**src/rtl/trace_ctrl_pkg.sv**
```systemverilog
// Shared definitions for the trigger-clock phase-shift controller:
// FSM states, default psdone timeout and USB register map.
package trace_ctrl_pkg;

  typedef enum logic [2:0] {
    ST_IDLE      = 3'd0,
    ST_WAIT_LOCK = 3'd1,
    ST_STEP      = 3'd2,
    ST_WAIT_DONE = 3'd3,
    ST_ERROR     = 3'd4
  } ctrl_state_e;

  localparam int TIMEOUT_DEFAULT = 1023;

  localparam logic [7:0] REG_PHASE_TARGET = 8'h30;
  localparam logic [7:0] REG_PHASE_CTRL   = 8'h31;
  localparam logic [7:0] REG_PHASE_STATUS = 8'h32;

  function automatic logic is_busy_state(input ctrl_state_e s);
    return !(s == ST_IDLE || s == ST_ERROR);
  endfunction

endpackage

```
**src/rtl/cdc_sync_2ff.sv**
```systemverilog
// Generic two-flop synchronizer for slow level signals crossing into the local clock.
module cdc_sync_2ff #(
  parameter int pWIDTH = 1
) (
  input  logic              clk,
  input  logic              rst_n,
  input  logic [pWIDTH-1:0] d,
  output logic [pWIDTH-1:0] q
);

  logic [pWIDTH-1:0] meta_q, meta_d;
  logic [pWIDTH-1:0] sync_q, sync_d;

  always_comb begin
    meta_d = d;
    sync_d = meta_q;
  end

  always_ff @(posedge clk or negedge rst_n) begin
    if (!rst_n) begin
      meta_q <= '0;
      sync_q <= '0;
    end else begin
      meta_q <= meta_d;
      sync_q <= sync_d;
    end
  end

  assign q = sync_q;

endmodule

```
**src/rtl/trigger_clk_phase_ctrl.sv**
```systemverilog
// Steps the trigger-clock MMCM fine phase one increment at a time until the
// tracked phase matches the host target, gated on MMCM lock.
module trigger_clk_phase_ctrl
  import trace_ctrl_pkg::*;
#(
  parameter int pPHASE_WIDTH = 16,
  parameter int pTIMEOUT     = TIMEOUT_DEFAULT,
  parameter int pTO_WIDTH    = 10
) (
  input  logic                    usb_clk,
  input  logic                    resetn,
  input  logic [pPHASE_WIDTH-1:0] I_target,
  input  logic                    I_go,
  input  logic                    I_abort,
  input  logic                    I_clear,
  input  logic                    I_locked,
  output logic                    O_psen,
  output logic                    O_psincdec,
  input  logic                    I_psdone,
  output logic [pPHASE_WIDTH-1:0] O_current,
  output logic                    O_busy,
  output logic                    O_done,
  output logic                    O_error
);

  localparam logic [pTO_WIDTH-1:0] TO_LIMIT = pTO_WIDTH'(pTIMEOUT);

  ctrl_state_e state_q, state_d;
  logic signed [pPHASE_WIDTH-1:0] target_q, target_d;
  logic signed [pPHASE_WIDTH-1:0] current_q, current_d;
  logic signed [pPHASE_WIDTH-1:0] next_cur;
  logic [pTO_WIDTH-1:0] to_cnt_q, to_cnt_d, to_cnt_inc;
  logic abort_pend_q, abort_pend_d;
  logic psen_q, psen_d;
  logic psincdec_q, psincdec_d;
  logic busy_q, busy_d;
  logic done_q, done_d;
  logic error_q, error_d;
  logic locked;
  logic step_up;
  logic abort_any;

  cdc_sync_2ff #(.pWIDTH(1)) u_lock_sync (
    .clk   (usb_clk),
    .rst_n (resetn),
    .d     (I_locked),
    .q     (locked)
  );

  assign to_cnt_inc = to_cnt_q + pTO_WIDTH'(1);
  // Target and current are frozen between STEP and psdone, so the step
  // direction can be recomputed instead of stored.
  assign step_up    = target_q > current_q;
  assign abort_any  = abort_pend_q | I_abort;

  always_comb begin
    state_d      = state_q;
    target_d     = target_q;
    current_d    = current_q;
    to_cnt_d     = to_cnt_q;
    abort_pend_d = abort_pend_q;
    error_d      = error_q;
    psen_d       = 1'b0;
    psincdec_d   = 1'b0;
    done_d       = 1'b0;
    next_cur     = step_up ? current_q + pPHASE_WIDTH'(1) : current_q - pPHASE_WIDTH'(1);

    case (state_q)
      ST_IDLE, ST_ERROR: begin
        if (I_go) begin
          target_d     = I_target;
          error_d      = 1'b0;
          abort_pend_d = 1'b0;
          if (I_target == current_q) begin
            done_d  = 1'b1;
            state_d = ST_IDLE;
          end else begin
            state_d = ST_WAIT_LOCK;
          end
        end else if (state_q == ST_ERROR && I_clear) begin
          error_d = 1'b0;
          state_d = ST_IDLE;
        end
      end
      ST_WAIT_LOCK: begin
        if (I_abort) begin
          state_d = ST_IDLE;
        end else if (locked) begin
          state_d    = ST_STEP;
          psen_d     = 1'b1;
          psincdec_d = step_up;
          to_cnt_d   = '0;
        end
      end
      // psen is already on the wire here, so an abort must wait for its psdone.
      ST_STEP: begin
        state_d      = ST_WAIT_DONE;
        to_cnt_d     = to_cnt_inc;
        abort_pend_d = I_abort;
      end
      ST_WAIT_DONE: begin
        if (I_psdone) begin
          current_d    = next_cur;
          abort_pend_d = 1'b0;
          if (abort_any) begin
            state_d = ST_IDLE;
          end else if (next_cur == target_q) begin
            done_d  = 1'b1;
            state_d = ST_IDLE;
          end else begin
            state_d = ST_WAIT_LOCK;
          end
        end else if (to_cnt_inc == TO_LIMIT) begin
          error_d      = 1'b1;
          abort_pend_d = 1'b0;
          state_d      = ST_ERROR;
        end else begin
          to_cnt_d     = to_cnt_inc;
          abort_pend_d = abort_any;
        end
      end
      default: state_d = ST_IDLE;
    endcase

    busy_d = is_busy_state(state_d);
  end

  always_ff @(posedge usb_clk or negedge resetn) begin
    if (!resetn) begin
      state_q      <= ST_IDLE;
      target_q     <= '0;
      current_q    <= '0;
      to_cnt_q     <= '0;
      abort_pend_q <= 1'b0;
      psen_q       <= 1'b0;
      psincdec_q   <= 1'b0;
      busy_q       <= 1'b0;
      done_q       <= 1'b0;
      error_q      <= 1'b0;
    end else begin
      state_q      <= state_d;
      target_q     <= target_d;
      current_q    <= current_d;
      to_cnt_q     <= to_cnt_d;
      abort_pend_q <= abort_pend_d;
      psen_q       <= psen_d;
      psincdec_q   <= psincdec_d;
      busy_q       <= busy_d;
      done_q       <= done_d;
      error_q      <= error_d;
    end
  end

  assign O_psen     = psen_q;
  assign O_psincdec = psincdec_q;
  assign O_current  = current_q;
  assign O_busy     = busy_q;
  assign O_done     = done_q;
  assign O_error    = error_q;

endmodule
```
**config.mk**
```make
export PLATFORM = ihp-sg13g2
export DESIGN_NAME = trigger_clk_phase_ctrl
export DESIGN_NICKNAME = d
export VERILOG_FILES = /design/src/rtl/trace_ctrl_pkg.sv /design/src/rtl/cdc_sync_2ff.sv /design/src/rtl/trigger_clk_phase_ctrl.sv
export SDC_FILE = /design/constraint.sdc
export NUM_CORES = 1
export LEC_CHECK = 0
export BUFFER_PORTS_ARGS = -buffer_cell sg13g2_buf_4
export CAP_MARGIN = 20
export CORE_ASPECT_RATIO = 2
export CORE_MARGIN = 22
export CORE_UTILIZATION = 30
export DETAILED_ROUTE_END_ITERATION = 10
export GPL_TIMING_DRIVEN = 0
export HOLD_SLACK_MARGIN = 0.15
export MAX_ROUTING_LAYER = Metal4
export PLACE_DENSITY = 0.5
export SYNTH_ARGS = -nofsm -noshare
export SYNTH_HDL_FRONTEND = slang
export SYNTH_SLANG_ARGS = --single-unit
```
**constraint.sdc**
```tcl
create_clock -name usb_clk -period 5.8 [get_ports usb_clk]
set_input_delay 0.87 -clock usb_clk [delete_from_list [all_inputs] [get_ports usb_clk]]
set_output_delay 0.87 -clock usb_clk [all_outputs]
set_load 0.005 [all_outputs]
```
# == Word level (Yosys, flattened, before mapping) ==
# Index checks and enable logic that the tools add are counted.
# classes
n_addsub,3
order_cmp,1
eq_ne,15
mux,37
n_bitwise,1
reduce_logical,14
# op_table
op,count
$mux 10,4
$eq 16x16->1,2
$pmux 10 s3,1
$mux 1,21
$mux 3,6
$add 16x2->16 const B,1
$gt 16x16->1,1
$mux 16,1
$sub 16x2->16 const B,1
$pmux 3 s4,1
$add 10x1->10 const B,1
$eq 10x10->1 const B,1
$ne 2x2->1 const B,5
$eq 3x2->1 const B,2
$eq 3x3->1 const B,2
$logic_not 3->1,2
$reduce_and 2->1,3
$reduce_bool 3->1,2
$reduce_and 5->1,1
$pmux 1 s2,2
$reduce_and 4->1,1
$eq 3x1->1 const B,1
$ne 3x3->1 const B,1
$pmux 1 s3,1
7 further kinds,7
# totals
register_bits,53
input_bits,23
out_inout_bits,21
elab_cells,83

# == Depth between registers and ports, before layout ==
# Gate-level depths: netlist (run 1).
# logic_depth
word_depth,10
depth_mapped,15
depth_no_buf,11

# == Hierarchy ==
# From an unflattened synthesis (run 1), not the netlist that was laid out.
# unflattened
cells_unflattened,464
hier_area_um2,7101.3
# modules_own_cells
module,instances,cells_each,area_per_inst_um2,seq_area_each_um2
trigger_clk_phase_ctrl,1,462,7003.3,2498.4
cdc_sync_2ff,1,2,98.0,98.0

# == Worst setup path before layout (run 1) ==
# Ideal clock, no wire load.
# synth_timing
path_type,register to register
from,"register current_q[0], in the netlist O_current[0]"
to,"register done_q, in the netlist O_done"
setup_time_ns,0.117
arrival_ns,1.974
required_ns,5.683
slack_ns,3.709
path_stages_with_launch,16
n_path_buf,4
synth_period_minus_slack_ns,2.091
path_cell_list,dfrbpq_1 > buf_8 > and3_2 > buf_8 > and4_2 > and2_2 > buf_8 > and4_1 > buf_8 > nand4_1 > a21oi_2 > a221oi_1 > a221oi_1 > nand4_1 > nor4_1 > a21o_1
# synth_between
elab_chain_len,7
word_cells_on_any_way,12
classes_between,add/sub: 2; order compare: 1; eq/ne: 2; mux: 7
# synth_rtl
element,line,source
start: declaration,trigger_clk_phase_ctrl.sv:30,"logic signed [pPHASE_WIDTH-1:0] current_q, current_d;"
start signal: assignment,trigger_clk_phase_ctrl.sv:143,current_q <= current_d;
"$sub 16x2->16, or another cell as far along",trigger_clk_phase_ctrl.sv:66,next_cur = step_up ? current_q + pPHASE_WIDTH'(1) : current_q - pPHASE_WIDTH'(1);
$mux 16,trigger_clk_phase_ctrl.sv:66,
$eq 16x16->1,trigger_clk_phase_ctrl.sv:107,end else if (next_cur == target_q) begin
$mux 1,trigger_clk_phase_ctrl.sv:107,
$mux 1,trigger_clk_phase_ctrl.sv:105,if (abort_any) begin
$mux 1,trigger_clk_phase_ctrl.sv:102,if (I_psdone) begin
$pmux 1 s2 (*),trigger_clk_phase_ctrl.sv:68,case (state_q)
net done_d,trigger_clk_phase_ctrl.sv:37,"logic done_q, done_d;"
end signal: assignment,trigger_clk_phase_ctrl.sv:149,done_q <= done_d;
end: declaration,trigger_clk_phase_ctrl.sv:37,
# Mark *: on every way through the listed nets, which the timed path passes. The rest lies on a longest branch.
# A chain may end at the register's enable or synchronous reset.

# == Worst setup path after layout (run 1) ==
# layout_timing
from,"register current_q[7], in the netlist O_current[7]"
to,"register done_q, in the netlist O_done"
# The elaborated chain is that of the path after synthesis.

==> results.py, run 1 <==
metrics = {
    "place": {
        "gp_congestion": 0.628,
        "io_buffers": 43,
        "dpl.hpwl_mm": 14.7,
    },
    "cts": {
        "cts_sinks": 53,
        "cts_tree": "done",
        "cts_hold_buf": 0,
        "cts_resized": 0,
        "clkTransAtPathRegs_ns": 0.03,
        "htree_levels": 3,
        "cts_setup_buffers": 0,
        "cts_buffer_depth": 2,
        "cts_root_buffer": "buf_8",
        "cts-buffers-inserted": 9,
        "insertion_delay_ns": 0.18,
    },
    "logic_synthesis": {
        "synth_flop_cell": "dfrbpq_1",
        "syn_nets": 481,
        "yosys_warnings": 1,
        "synth_mux_area_share_pct": 5.38,
        "synth-simple-area-share_pct": 25.3,
        "synth-seq-cells": 53,
        "synth_comb_area_leader": "simple AND/OR/NAND/NOR gates",
        "syn_area_um2": 7090,
        "synth-xor-area-share_pct": 10.2,
        "synthCells": 458,
        "syn_avg_cell_area_um2": 15.5,
        "ys_seq_area_share_pct": 36.6,
        "synth_compound_area_share_pct": 13.0,
        "ys_types": 38,
    },
    "power": {
        "p_leak_nw": 991,
        "seqPwrFrac_pct": 44.8,
        "power_frac_comb_pct": 41.4,
        "clockPowerShare_pct": 13.9,
        "ir_drop_mv": 1.84,
        "power.internal_mw": 1.04,
        "powerDensity_nw_per_um2": 188,
        "switching_share_pct": 31.7,
        "power_switching_mw": 0.484,
    },
    "floorplan": {
        "fp.dieW_um": 153,
        "taps": 0,
        "die-area_um2": 39900,
        "rows": 57,
        "ios": 44,
        "coreArea_um2": 23400,
        "initial_core_util_pct": 30.3,
        "die_h_um": 261,
    },
    "layout": {
        "antennaDiodeCount": 0,
        "area_growth_pct": 14.8,
        "nets": 562,
        "fin_util_pct": 34.8,
        "drive_gt1_share_pct": 16.5,
    },
    "global_route": {
        "busiest_layer": "Metal2",
        "grt.metal3_usage_pct": 7.14,
        "gr-usage-metal4_pct": 0.494,
        "antenna_found_initial": 0,
        "grt_use_metal2_pct": 18.3,
        "grt_pass1_wl_mm": 26.3,
        "grt_max_degree": 9,
        "grt_pass1_vias": 3590,
        "grt_overflow": 0,
        "grt_usage_pct": 8.51,
    },
    "drt": {
        "vias_per_cell": 6.66,
        "drtIter0Drc": 189,
        "routed-via-count": 3595,
        "routed_wl_mm": 17.6,
        "drc": 0,
        "wl_per_cell_um": 32.6,
        "first_pass_iters": 4,
        "ant_nets": 0,
    },
    "timing": {
        "clock_skew_ns": 0.00470,
        "slew_headroom_pct": 83.3,
        "post-route-period-util_pct": 51.0,
        "max_freq_ghz": 0.338,
        "setup_viol": 0,
        "setup_tns_ns": 0,
        "drv_fanout": 0,
        "rsz0062_at_grt": "no",
        "slew_viol_final": 0,
        "tightest_slew_ns": 0.418,
        "min_period_ns": 2.96,
        "hold_viol_final": 0,
    },
    "min_path": {
        "hold_path.class": "register to register",
    },
    "setup_path": {
        "crit_chain": "buf_8 > buf_1 > xnor2_1 > nand3_1 > nor4_2 > a221oi_1 > or2_1 > buf_4 > a21oi_2 > buf_8 > buf_1 > xnor2_1 > mux2_1 > nand4_1 > nor4_1 > a21o_1",
        "cp_slowest_cell": "xnor2_1",
        "end_kind": "register",
        "required_ns": 5.86,
        "arrival_ns": 3.01,
        "cp-start-kind": "register",
        "worstSetupPathType": "register to register",
        "cp_slowest_stage_delay_ns": 0.29,
        "crit_fanout": 8,
    },
    "outcome": {
        "outcome": "complete, no violations",
    },
    "flow_run": {
        "cap_violations": 0,
    },
}
==> final cells by class <==
type                       instances  area, um^2
buffer                            35         537
inverter                          24         131
sequential                        53        2600
multi-input combinational        346        3820
fill                            1564       15200
clock buffer                       9         212
clock inverter                     3        16.3
timing repair buffer              70         820
==> cell usage in the layout, fill, tap and decap left out, types with 5 or more instances in the layout <==
cell type	n
nor2_1	32
buf_4	49
a21o_1	7
o21ai_1	28
a22oi_1	9
and3_1	6
nand2b_1	20
a221oi_1	11
or2_1	6
nand4_1	12
a21oi_1	32
nor2b_1	12
nand2_1	23
dfrbpq_1	53
buf_8	18
buf_2	9
and2_1	14
and4_1	9
xor2_1	6
nor4_1	6
inv_1	27
nor3_1	11
nand3_1	16
mux2_1	21
xnor2_1	44
buf_1	36
nand3b_1	5
==> Yosys cell counts (2+ instances only) <==
cell type / count / area [um^2]
dfrbpq_1: 53 / 2600
xnor2_1: 44 / 639
a21oi_1: 32 / 290
nor2_1: 32 / 232
o21ai_1: 28 / 254
inv_1: 24 / 131
nand2_1: 23 / 167
mux2_1: 21 / 381
nand2b_1: 20 / 181
nand3_1: 16 / 145
and2_1: 14 / 127
nand4_1: 12 / 131
nor2b_1: 12 / 109
a221oi_1: 11 / 160
nor3_1: 11 / 99.8
a22oi_1: 9 / 97.6
and4_1: 9 / 131
buf_1: 9 / 65.3
buf_2: 9 / 81.6
buf_8: 9 / 212
a21o_1: 7 / 88.9
and3_1: 6 / 76.2
buf_4: 6 / 87.1
nor4_1: 6 / 65.3
or2_1: 6 / 54.4
xor2_1: 6 / 87.1
nand3b_1: 5 / 63.5
nor4_2: 3 / 65.3
or4_1: 3 / 43.5
a21oi_2: 2 / 29.0
buf_16: 2 / 90.7
or3_1: 2 / 25.4
==> through the flow <==
| stage | instance area, um^2 | setup WS [ns] | cells | power, mW | hold WS [ns] |
|---|---|---|---|---|---|
| after detailed placement | 7910 | 2.88 | 528 | 1.32 | 0.184 |
| after floorplan | 7090 | 3.71 | 458 | 1.12 | 0.184 |
| final | 8140 | 2.84 | 540 | 1.53 | 0.192 |
| after CTS | 8140 | 2.86 | 540 | 1.54 | 0.193 |
| after global routing | 8140 | 2.65 | 540 | 1.62 | 0.204 |
| after global placement | 7710 | 3.33 | 501 | 1.30 | 0.185 |
==> power by group through the flow <==
stage	clock [mW]	sequential (mW)	combinational [mW]
3_3_place_gp	0	0.687	0.608
6_report	0.212	0.684	0.632
5_1_grt	0.234	0.694	0.692
2_1_floorplan	0	0.671	0.444
4_1_cts	0.219	0.684	0.636
3_5_place_dp	0	0.689	0.632
==> cells by family (layout without fill, tap and decap cells) <==
logic type | count (synthesis) | in the layout
flip-flops | 53 | 53
buffers and inverters | 59 | 141
AO/OA/AOI/OAI | 89 | 89
AND/OR/NAND/NOR | 186 | 186
multiplexers | 21 | 21
XOR/XNOR | 50 | 50
==> sequential cells by signal, summed over array words and instances, names as in the netlist <==
| signal | flops |
|---|---|
| target_q | 16 |
| state_q | 3 |
| O_busy | 1 |
| u_lock_sync.meta_q | 1 |
| abort_pend_q | 1 |
| O_psincdec | 1 |
| O_current | 16 |
| u_lock_sync.q | 1 |
| O_error | 1 |
| O_psen | 1 |
| to_cnt_q | 10 |
| O_done | 1 |
==> routing by layer <==
metal / wire length (um) / vias to the layer above
Metal1: - / 1797
Metal2: 10200 / 1650
Metal3: 5970 / 148
Metal4: 1450 / 0
Metal5: 0 / -
==> path summary, 6_finish.rpt <==
path	startpoint	cells after the start	slack, ns	end
min in group asynchronous	resetn	2	0.99	O_current[5]
setup reg to reg	O_current[7]	16	2.84	O_done
hold / removal	u_lock_sync.meta_q	0	0.19	u_lock_sync.q
setup / recovery	O_current[7]	16	2.84	O_done
hold reg to reg	u_lock_sync.meta_q	0	0.19	u_lock_sync.q
max in group asynchronous	resetn	4	4.31	O_psincdec
==> critical path, delay by kind of cell (launching register included) <==
family,cells,cell delay (ns)
compound gates,3,0.44
simple gates,5,0.89
buf+inv,5,0.67
xor+xnor,2,0.44
mux,1,0.19
flops,1,0.20
Note: power is estimated with default switching activity, not from simulation.
==> inputs of run 2 (changes only) <==
==> constraint.sdc (replaced) <==
create_clock -name usb_clk -period 2.8 [get_ports usb_clk]
set_input_delay 0.42 -clock usb_clk [delete_from_list [all_inputs] [get_ports usb_clk]]
set_output_delay 0.42 -clock usb_clk [all_outputs]
set_load 0.005 [all_outputs]
==> results.py, run 2 (synthesized netlist as in run 1, its figures left out) <==
metrics = {
    "outcome": {
        "outcome": "complete, no violations",
    },
    "drt": {
        "vias_per_cell": 6.60,
        "drc": 0,
        "wl_per_cell_um": 32.0,
        "drtIter0Drc": 186,
        "routed-via-count": 3645,
        "first_pass_iters": 5,
        "ant_nets": 0,
        "routed_wl_mm": 17.7,
    },
    "timing": {
        "hold_viol_final": 0,
        "slew_headroom_pct": 83.8,
        "slew_viol_final": 0,
        "clock_skew_ns": 0.00446,
        "drv_fanout": 0,
        "post-route-period-util_pct": 93.0,
        "setup_viol": 0,
        "min_period_ns": 2.60,
        "tightest_slew_ns": 0.407,
        "max_freq_ghz": 0.384,
        "setup_ws_ns": 0.197,
    },
    "place": {
        "dp_cells": 528,
        "place_ws_ns": -0.119,
        "placed_cell_area_um2": 7910,
        "io_buffers": 43,
        "gp_congestion": 0.628,
        "dpl.hpwl_mm": 14.7,
    },
    "setup_path": {
        "worstSetupPathType": "register to register",
        "arrival_ns": 2.66,
        "end_kind": "register",
        "cp-start-kind": "register",
        "reg2reg_from": "O_current[7]",
        "reg2reg_slack_ns": 0.20,
        "required_ns": 2.86,
        "crit_start": "O_current[7]",
        "rr_worst_depth": 18,
        "rr_endpoint": "O_done",
        "crit_fanout": 8,
    },
    "layout": {
        "layout_common_cells": "53 x dfrbpq_1, 50 x buf_4, 44 x xnor2_1",
        "antennaDiodeCount": 0,
        "fin_area_um2": 8260,
        "fin_util_pct": 35.3,
        "instances_no_fill": 552,
        "mostFrequentLayoutCell": "dfrbpq_1",
        "nets": 574,
        "drive_gt1_share_pct": 18.7,
        "area_growth_pct": 16.5,
    },
    "floorplan": {
        "rows": 57,
        "initial_core_util_pct": 30.3,
        "coreArea_um2": 23400,
        "die-area_um2": 39900,
        "taps": 0,
        "die_h_um": 261,
        "ios": 44,
        "fp.dieW_um": 153,
    },
    "cts": {
        "clkTransAtPathRegs_ns": 0.03,
        "cts-buffers-inserted": 9,
        "cts_root_buffer": "buf_8",
        "htree_levels": 3,
        "cts_sinks": 53,
        "cts_buffer_depth": 2,
        "cts_tree": "done",
        "insertion_delay_ns": 0.18,
    },
    "min_path": {
        "holdPathEnd": "u_lock_sync.q",
        "hold-path-cell-count": 0,
        "hold_path.class": "register to register",
        "holdCritStartpoint": "u_lock_sync.meta_q",
    },
    "global_route": {
        "grt_max_degree": 9,
        "grt_pass1_vias": 3608,
        "antenna_found_initial": 0,
        "grt_overflow": 0,
        "grt_usage_pct": 8.54,
        "grt_pass1_wl_mm": 26.4,
    },
    "power": {
        "p_leak_nw": 984,
        "p_total_mw": 3.21,
        "powerDensity_nw_per_um2": 389,
        "ir_drop_mv": 3.83,
    },
    "flow_run": {
        "cap_violations": 0,
    },
}
==> run 2: per-layer routing <==
metal   wire length [um]  vias up  global-route usage (%)
Metal1                 -     1824                       -
Metal2             10600     1665                    18.4
Metal3              5950      156                    7.16
Metal4              1110        0                   0.494
Metal5                 0        -                       -
==> run 2: final cells by class <==
class                      instances  area (um^2)
buffer                            35          537
clock buffer                       9          212
clock inverter                     3         16.3
fill                            1562        15100
inverter                          24          131
multi-input combinational        346         3830
sequential                        53         2600
timing repair buffer              82          933
==> run 2: repair_timing <==
action | in CTS | in global routing
hold buffers | 0 | 0
setup buffers | 5 | 7
gates resized for setup | 1 | 9
setup endpoints to repair | 3 | 3
pin swaps | 5 | 8
==> run 2: worst max path at each step <==
stage          endpoint  slack [ns]  depth (start not counted)
3_5_place_dp     O_done       -0.12                         16
5_1_grt          O_busy      -0.002                         18
4_1_cts          O_done       0.001                         17
6_report         O_done        0.20                         18
3_3_place_gp     O_done        0.33                         13
2_1_floorplan    O_done        0.71                         15
==> run 2: critical path, cell delays in order (launching register included) <==
cell      delay [ns]
dfrbpq_1        0.20
buf_8           0.09
buf_2           0.12
xnor2_1         0.20
nand3_1         0.15
nor4_2          0.15
buf_2           0.12
a221oi_1        0.11
or2_1           0.14
buf_4           0.10
a21oi_2         0.12
buf_2           0.14
buf_2           0.15
nand3_1         0.10
nand3_1         0.07
nand4_1         0.11
buf_2           0.12
nor4_1          0.15
a21o_1          0.14
==> run 2: stage by stage <==
| step | setup TNS (ns) | hold slack [ns] |
|---|---|---|
| floorplan | 0 | 0.184 |
| global placement | 0 | 0.185 |
| detailed placement | -0.321 | 0.184 |
| CTS | 0 | 0.193 |
| global route | -0.00151 | 0.204 |
| finish | 0 | 0.192 |
==> run 2: power breakdown <==
group,switching [mW],internal (mW)
logic,0.701,0.653
registers,0.122,1.29
clock network,0.197,0.240
total,1.02,2.19
==> inputs of run 3 (changes only) <==
--- a/config.mk
+++ b/config.mk
@@ -15,6 +15,7 @@
 export HOLD_SLACK_MARGIN = 0.15
 export MAX_ROUTING_LAYER = Metal4
 export PLACE_DENSITY = 0.5
+export RECOVER_POWER = 100
 export SYNTH_ARGS = -nofsm -noshare
 export SYNTH_HDL_FRONTEND = slang
 export SYNTH_SLANG_ARGS = --single-unit
==> constraint.sdc (replaced) <==
create_clock -name usb_clk -period 2.8 [get_ports usb_clk]
set_input_delay 0.14 -clock usb_clk [delete_from_list [all_inputs] [get_ports usb_clk]]
set_output_delay 0.14 -clock usb_clk [all_outputs]
set_load 0.005 [all_outputs]
==> results.py, run 3 (synthesized netlist as in run 1, its figures left out) <==
metrics = {
    "place": {
        "dpl.hpwl_mm": 14.7,
        "place_ws_ns": -0.119,
        "gp_congestion": 0.628,
        "io_buffers": 43,
    },
    "drt": {
        "first_pass_iters": 5,
        "drc": 0,
        "wl_metal2_mm": 10.4,
        "routed_wl_mm": 17.8,
        "vias_per_cell": 6.56,
        "metal4_length_mm": 1.39,
        "metal3WireLength_mm": 6.00,
        "routed-via-count": 3704,
        "ant_nets": 0,
        "wl_per_cell_um": 31.4,
        "drtIter0Drc": 225,
    },
    "setup_path": {
        "end_kind": "register",
        "cp_slowest_stage_delay_ns": 0.24,
        "arrival_ns": 2.73,
        "cpMostUsedCell": "buf_2",
        "cp_num_buf_inv": 6,
        "crit_fanout": 8,
        "crit_family": "simple AND/OR/NAND/NOR gates",
        "cp_slowest_cell": "and4_1",
        "crit_chain": "buf_8 > buf_2 > xnor2_1 > nand3_1 > nor4_2 > buf_2 > a221oi_1 > nor2_2 > o21ai_1 > buf_4 > buf_2 > buf_1 > a221oi_1 > and4_1 > and4_1 > a21o_1",
        "worstSetupPathType": "register to register",
        "cp-start-kind": "register",
        "required_ns": 2.86,
    },
    "outcome": {
        "outcome": "complete, no violations",
    },
    "cts": {
        "insertion_delay_ns": 0.18,
        "cts_root_buffer": "buf_8",
        "htree_levels": 3,
        "cts_buffer_depth": 2,
        "cts_sinks": 53,
        "cts-buffers-inserted": 9,
        "cts_tree": "done",
        "clkTransAtPathRegs_ns": 0.03,
    },
    "power": {
        "p_leak_nw": 973,
        "power_switching_mw": 1.02,
        "seqPwrFrac_pct": 44.1,
        "p_total_mw": 3.20,
        "powerDensity_nw_per_um2": 379,
        "ir_drop_mv": 3.84,
        "power.internal_mw": 2.19,
        "power_frac_comb_pct": 42.2,
        "clockPowerShare_pct": 13.7,
        "switching_share_pct": 31.7,
    },
    "floorplan": {
        "rows": 57,
        "initial_core_util_pct": 30.3,
        "die_h_um": 261,
        "coreArea_um2": 23400,
        "taps": 0,
        "fp.dieW_um": 153,
        "die-area_um2": 39900,
        "ios": 44,
    },
    "timing": {
        "setup_viol": 0,
        "rsz0062_at_grt": "no",
        "setup_ws_ns": 0.132,
        "slew_viol_final": 0,
        "drv_fanout": 0,
        "slew_headroom_pct": 83.8,
        "hold_viol_final": 0,
        "tightest_slew_ns": 0.407,
        "clock_skew_ns": 0.00470,
        "post-route-period-util_pct": 95.3,
        "min_period_ns": 2.67,
        "max_freq_ghz": 0.375,
    },
    "layout": {
        "layout_common_cells": "53 x dfrbpq_1, 44 x xnor2_1, 41 x buf_1",
        "area_growth_pct": 19.2,
        "fin_util_pct": 36.1,
        "mostFrequentLayoutCell": "dfrbpq_1",
        "drive_gt1_share_pct": 13.6,
        "nets": 587,
        "antennaDiodeCount": 0,
    },
    "global_route": {
        "grt_usage_pct": 8.57,
        "grt_max_degree": 9,
        "grt_overflow": 0,
        "grt_pass1_vias": 3655,
        "antenna_found_initial": 0,
        "grt_pass1_wl_mm": 26.5,
    },
    "flow_run": {
        "cap_violations": 0,
    },
    "min_path": {
        "hold_path.class": "input port to register",
    },
}
## run 3: cell types whose count changed in the layout (fill, tap and decap cells not counted), sizes merged
cell	previous run	this run
dlygate4sd3	0	13
buf	126	105
dlygate4sd2	0	21
## run 3: timing repair
action | CTS | global route
resized for setup | 1 | 9
setup endpoints to repair | 3 | 3
hold endpoints to repair | 11 | 2
setup buffers | 5 | 7
hold buffers | 11 | 2
pin swaps | 5 | 8
## run 3: final cells by class
| cell class | instances | area (um^2) |
|---|---|---|
| Timing Repair Buffer | 95 | 1130 |
| Multi-Input combinational cell | 346 | 3830 |
| Clock buffer | 9 | 212 |
| Fill cell | 1549 | 14900 |
| Inverter | 24 | 131 |
| Sequential cell | 53 | 2600 |
| Buffer | 35 | 535 |
| Clock inverter | 3 | 16.3 |
## run 3: worst paths after layout
check	start	endpoint	slack (ns)	depth (start not counted)
max	O_current[7]	O_done	0.13	16
min	I_target[1]	target_q[1]	0.16	2
max reg2reg	O_current[7]	O_done	0.13	16
min reg2reg	u_lock_sync.meta_q	u_lock_sync.q	0.19	0
max in group asynchronous	resetn	O_psincdec	2.00	4
min in group asynchronous	resetn	O_current[5]	0.31	2
## run 3: stage by stage
step / area, um^2 / cells / hold slack (ns) / setup TNS [ns]
CTS: 8360 / 556 / 0.151 / 0
finish: 8450 / 565 / 0.164 / 0
floorplan: 7090 / 458 / 0.172 / 0
global placement: 7710 / 501 / 0.185 / 0
detailed placement: 7910 / 528 / 0.184 / -0.321
global route: 8450 / 565 / 0.150 / 0
## run 3: per-layer routing
layer	GRT usage (%)	share of wire, %	up-vias
Metal1	-	-	1848
Metal4	0.494	7.8	0
Metal5	-	0	-
Metal2	18.4	58	1682
Metal3	7.20	34	174
## run 3: power groups by stage
stage,logic (mW),registers (mW),clock network [mW]
3_5_place_dp,1.31,1.43,0
3_3_place_gp,1.26,1.42,0
4_1_cts,1.34,1.42,0.454
2_1_floorplan,0.920,1.39,0
5_1_grt,1.47,1.43,0.485
6_report,1.35,1.41,0.439
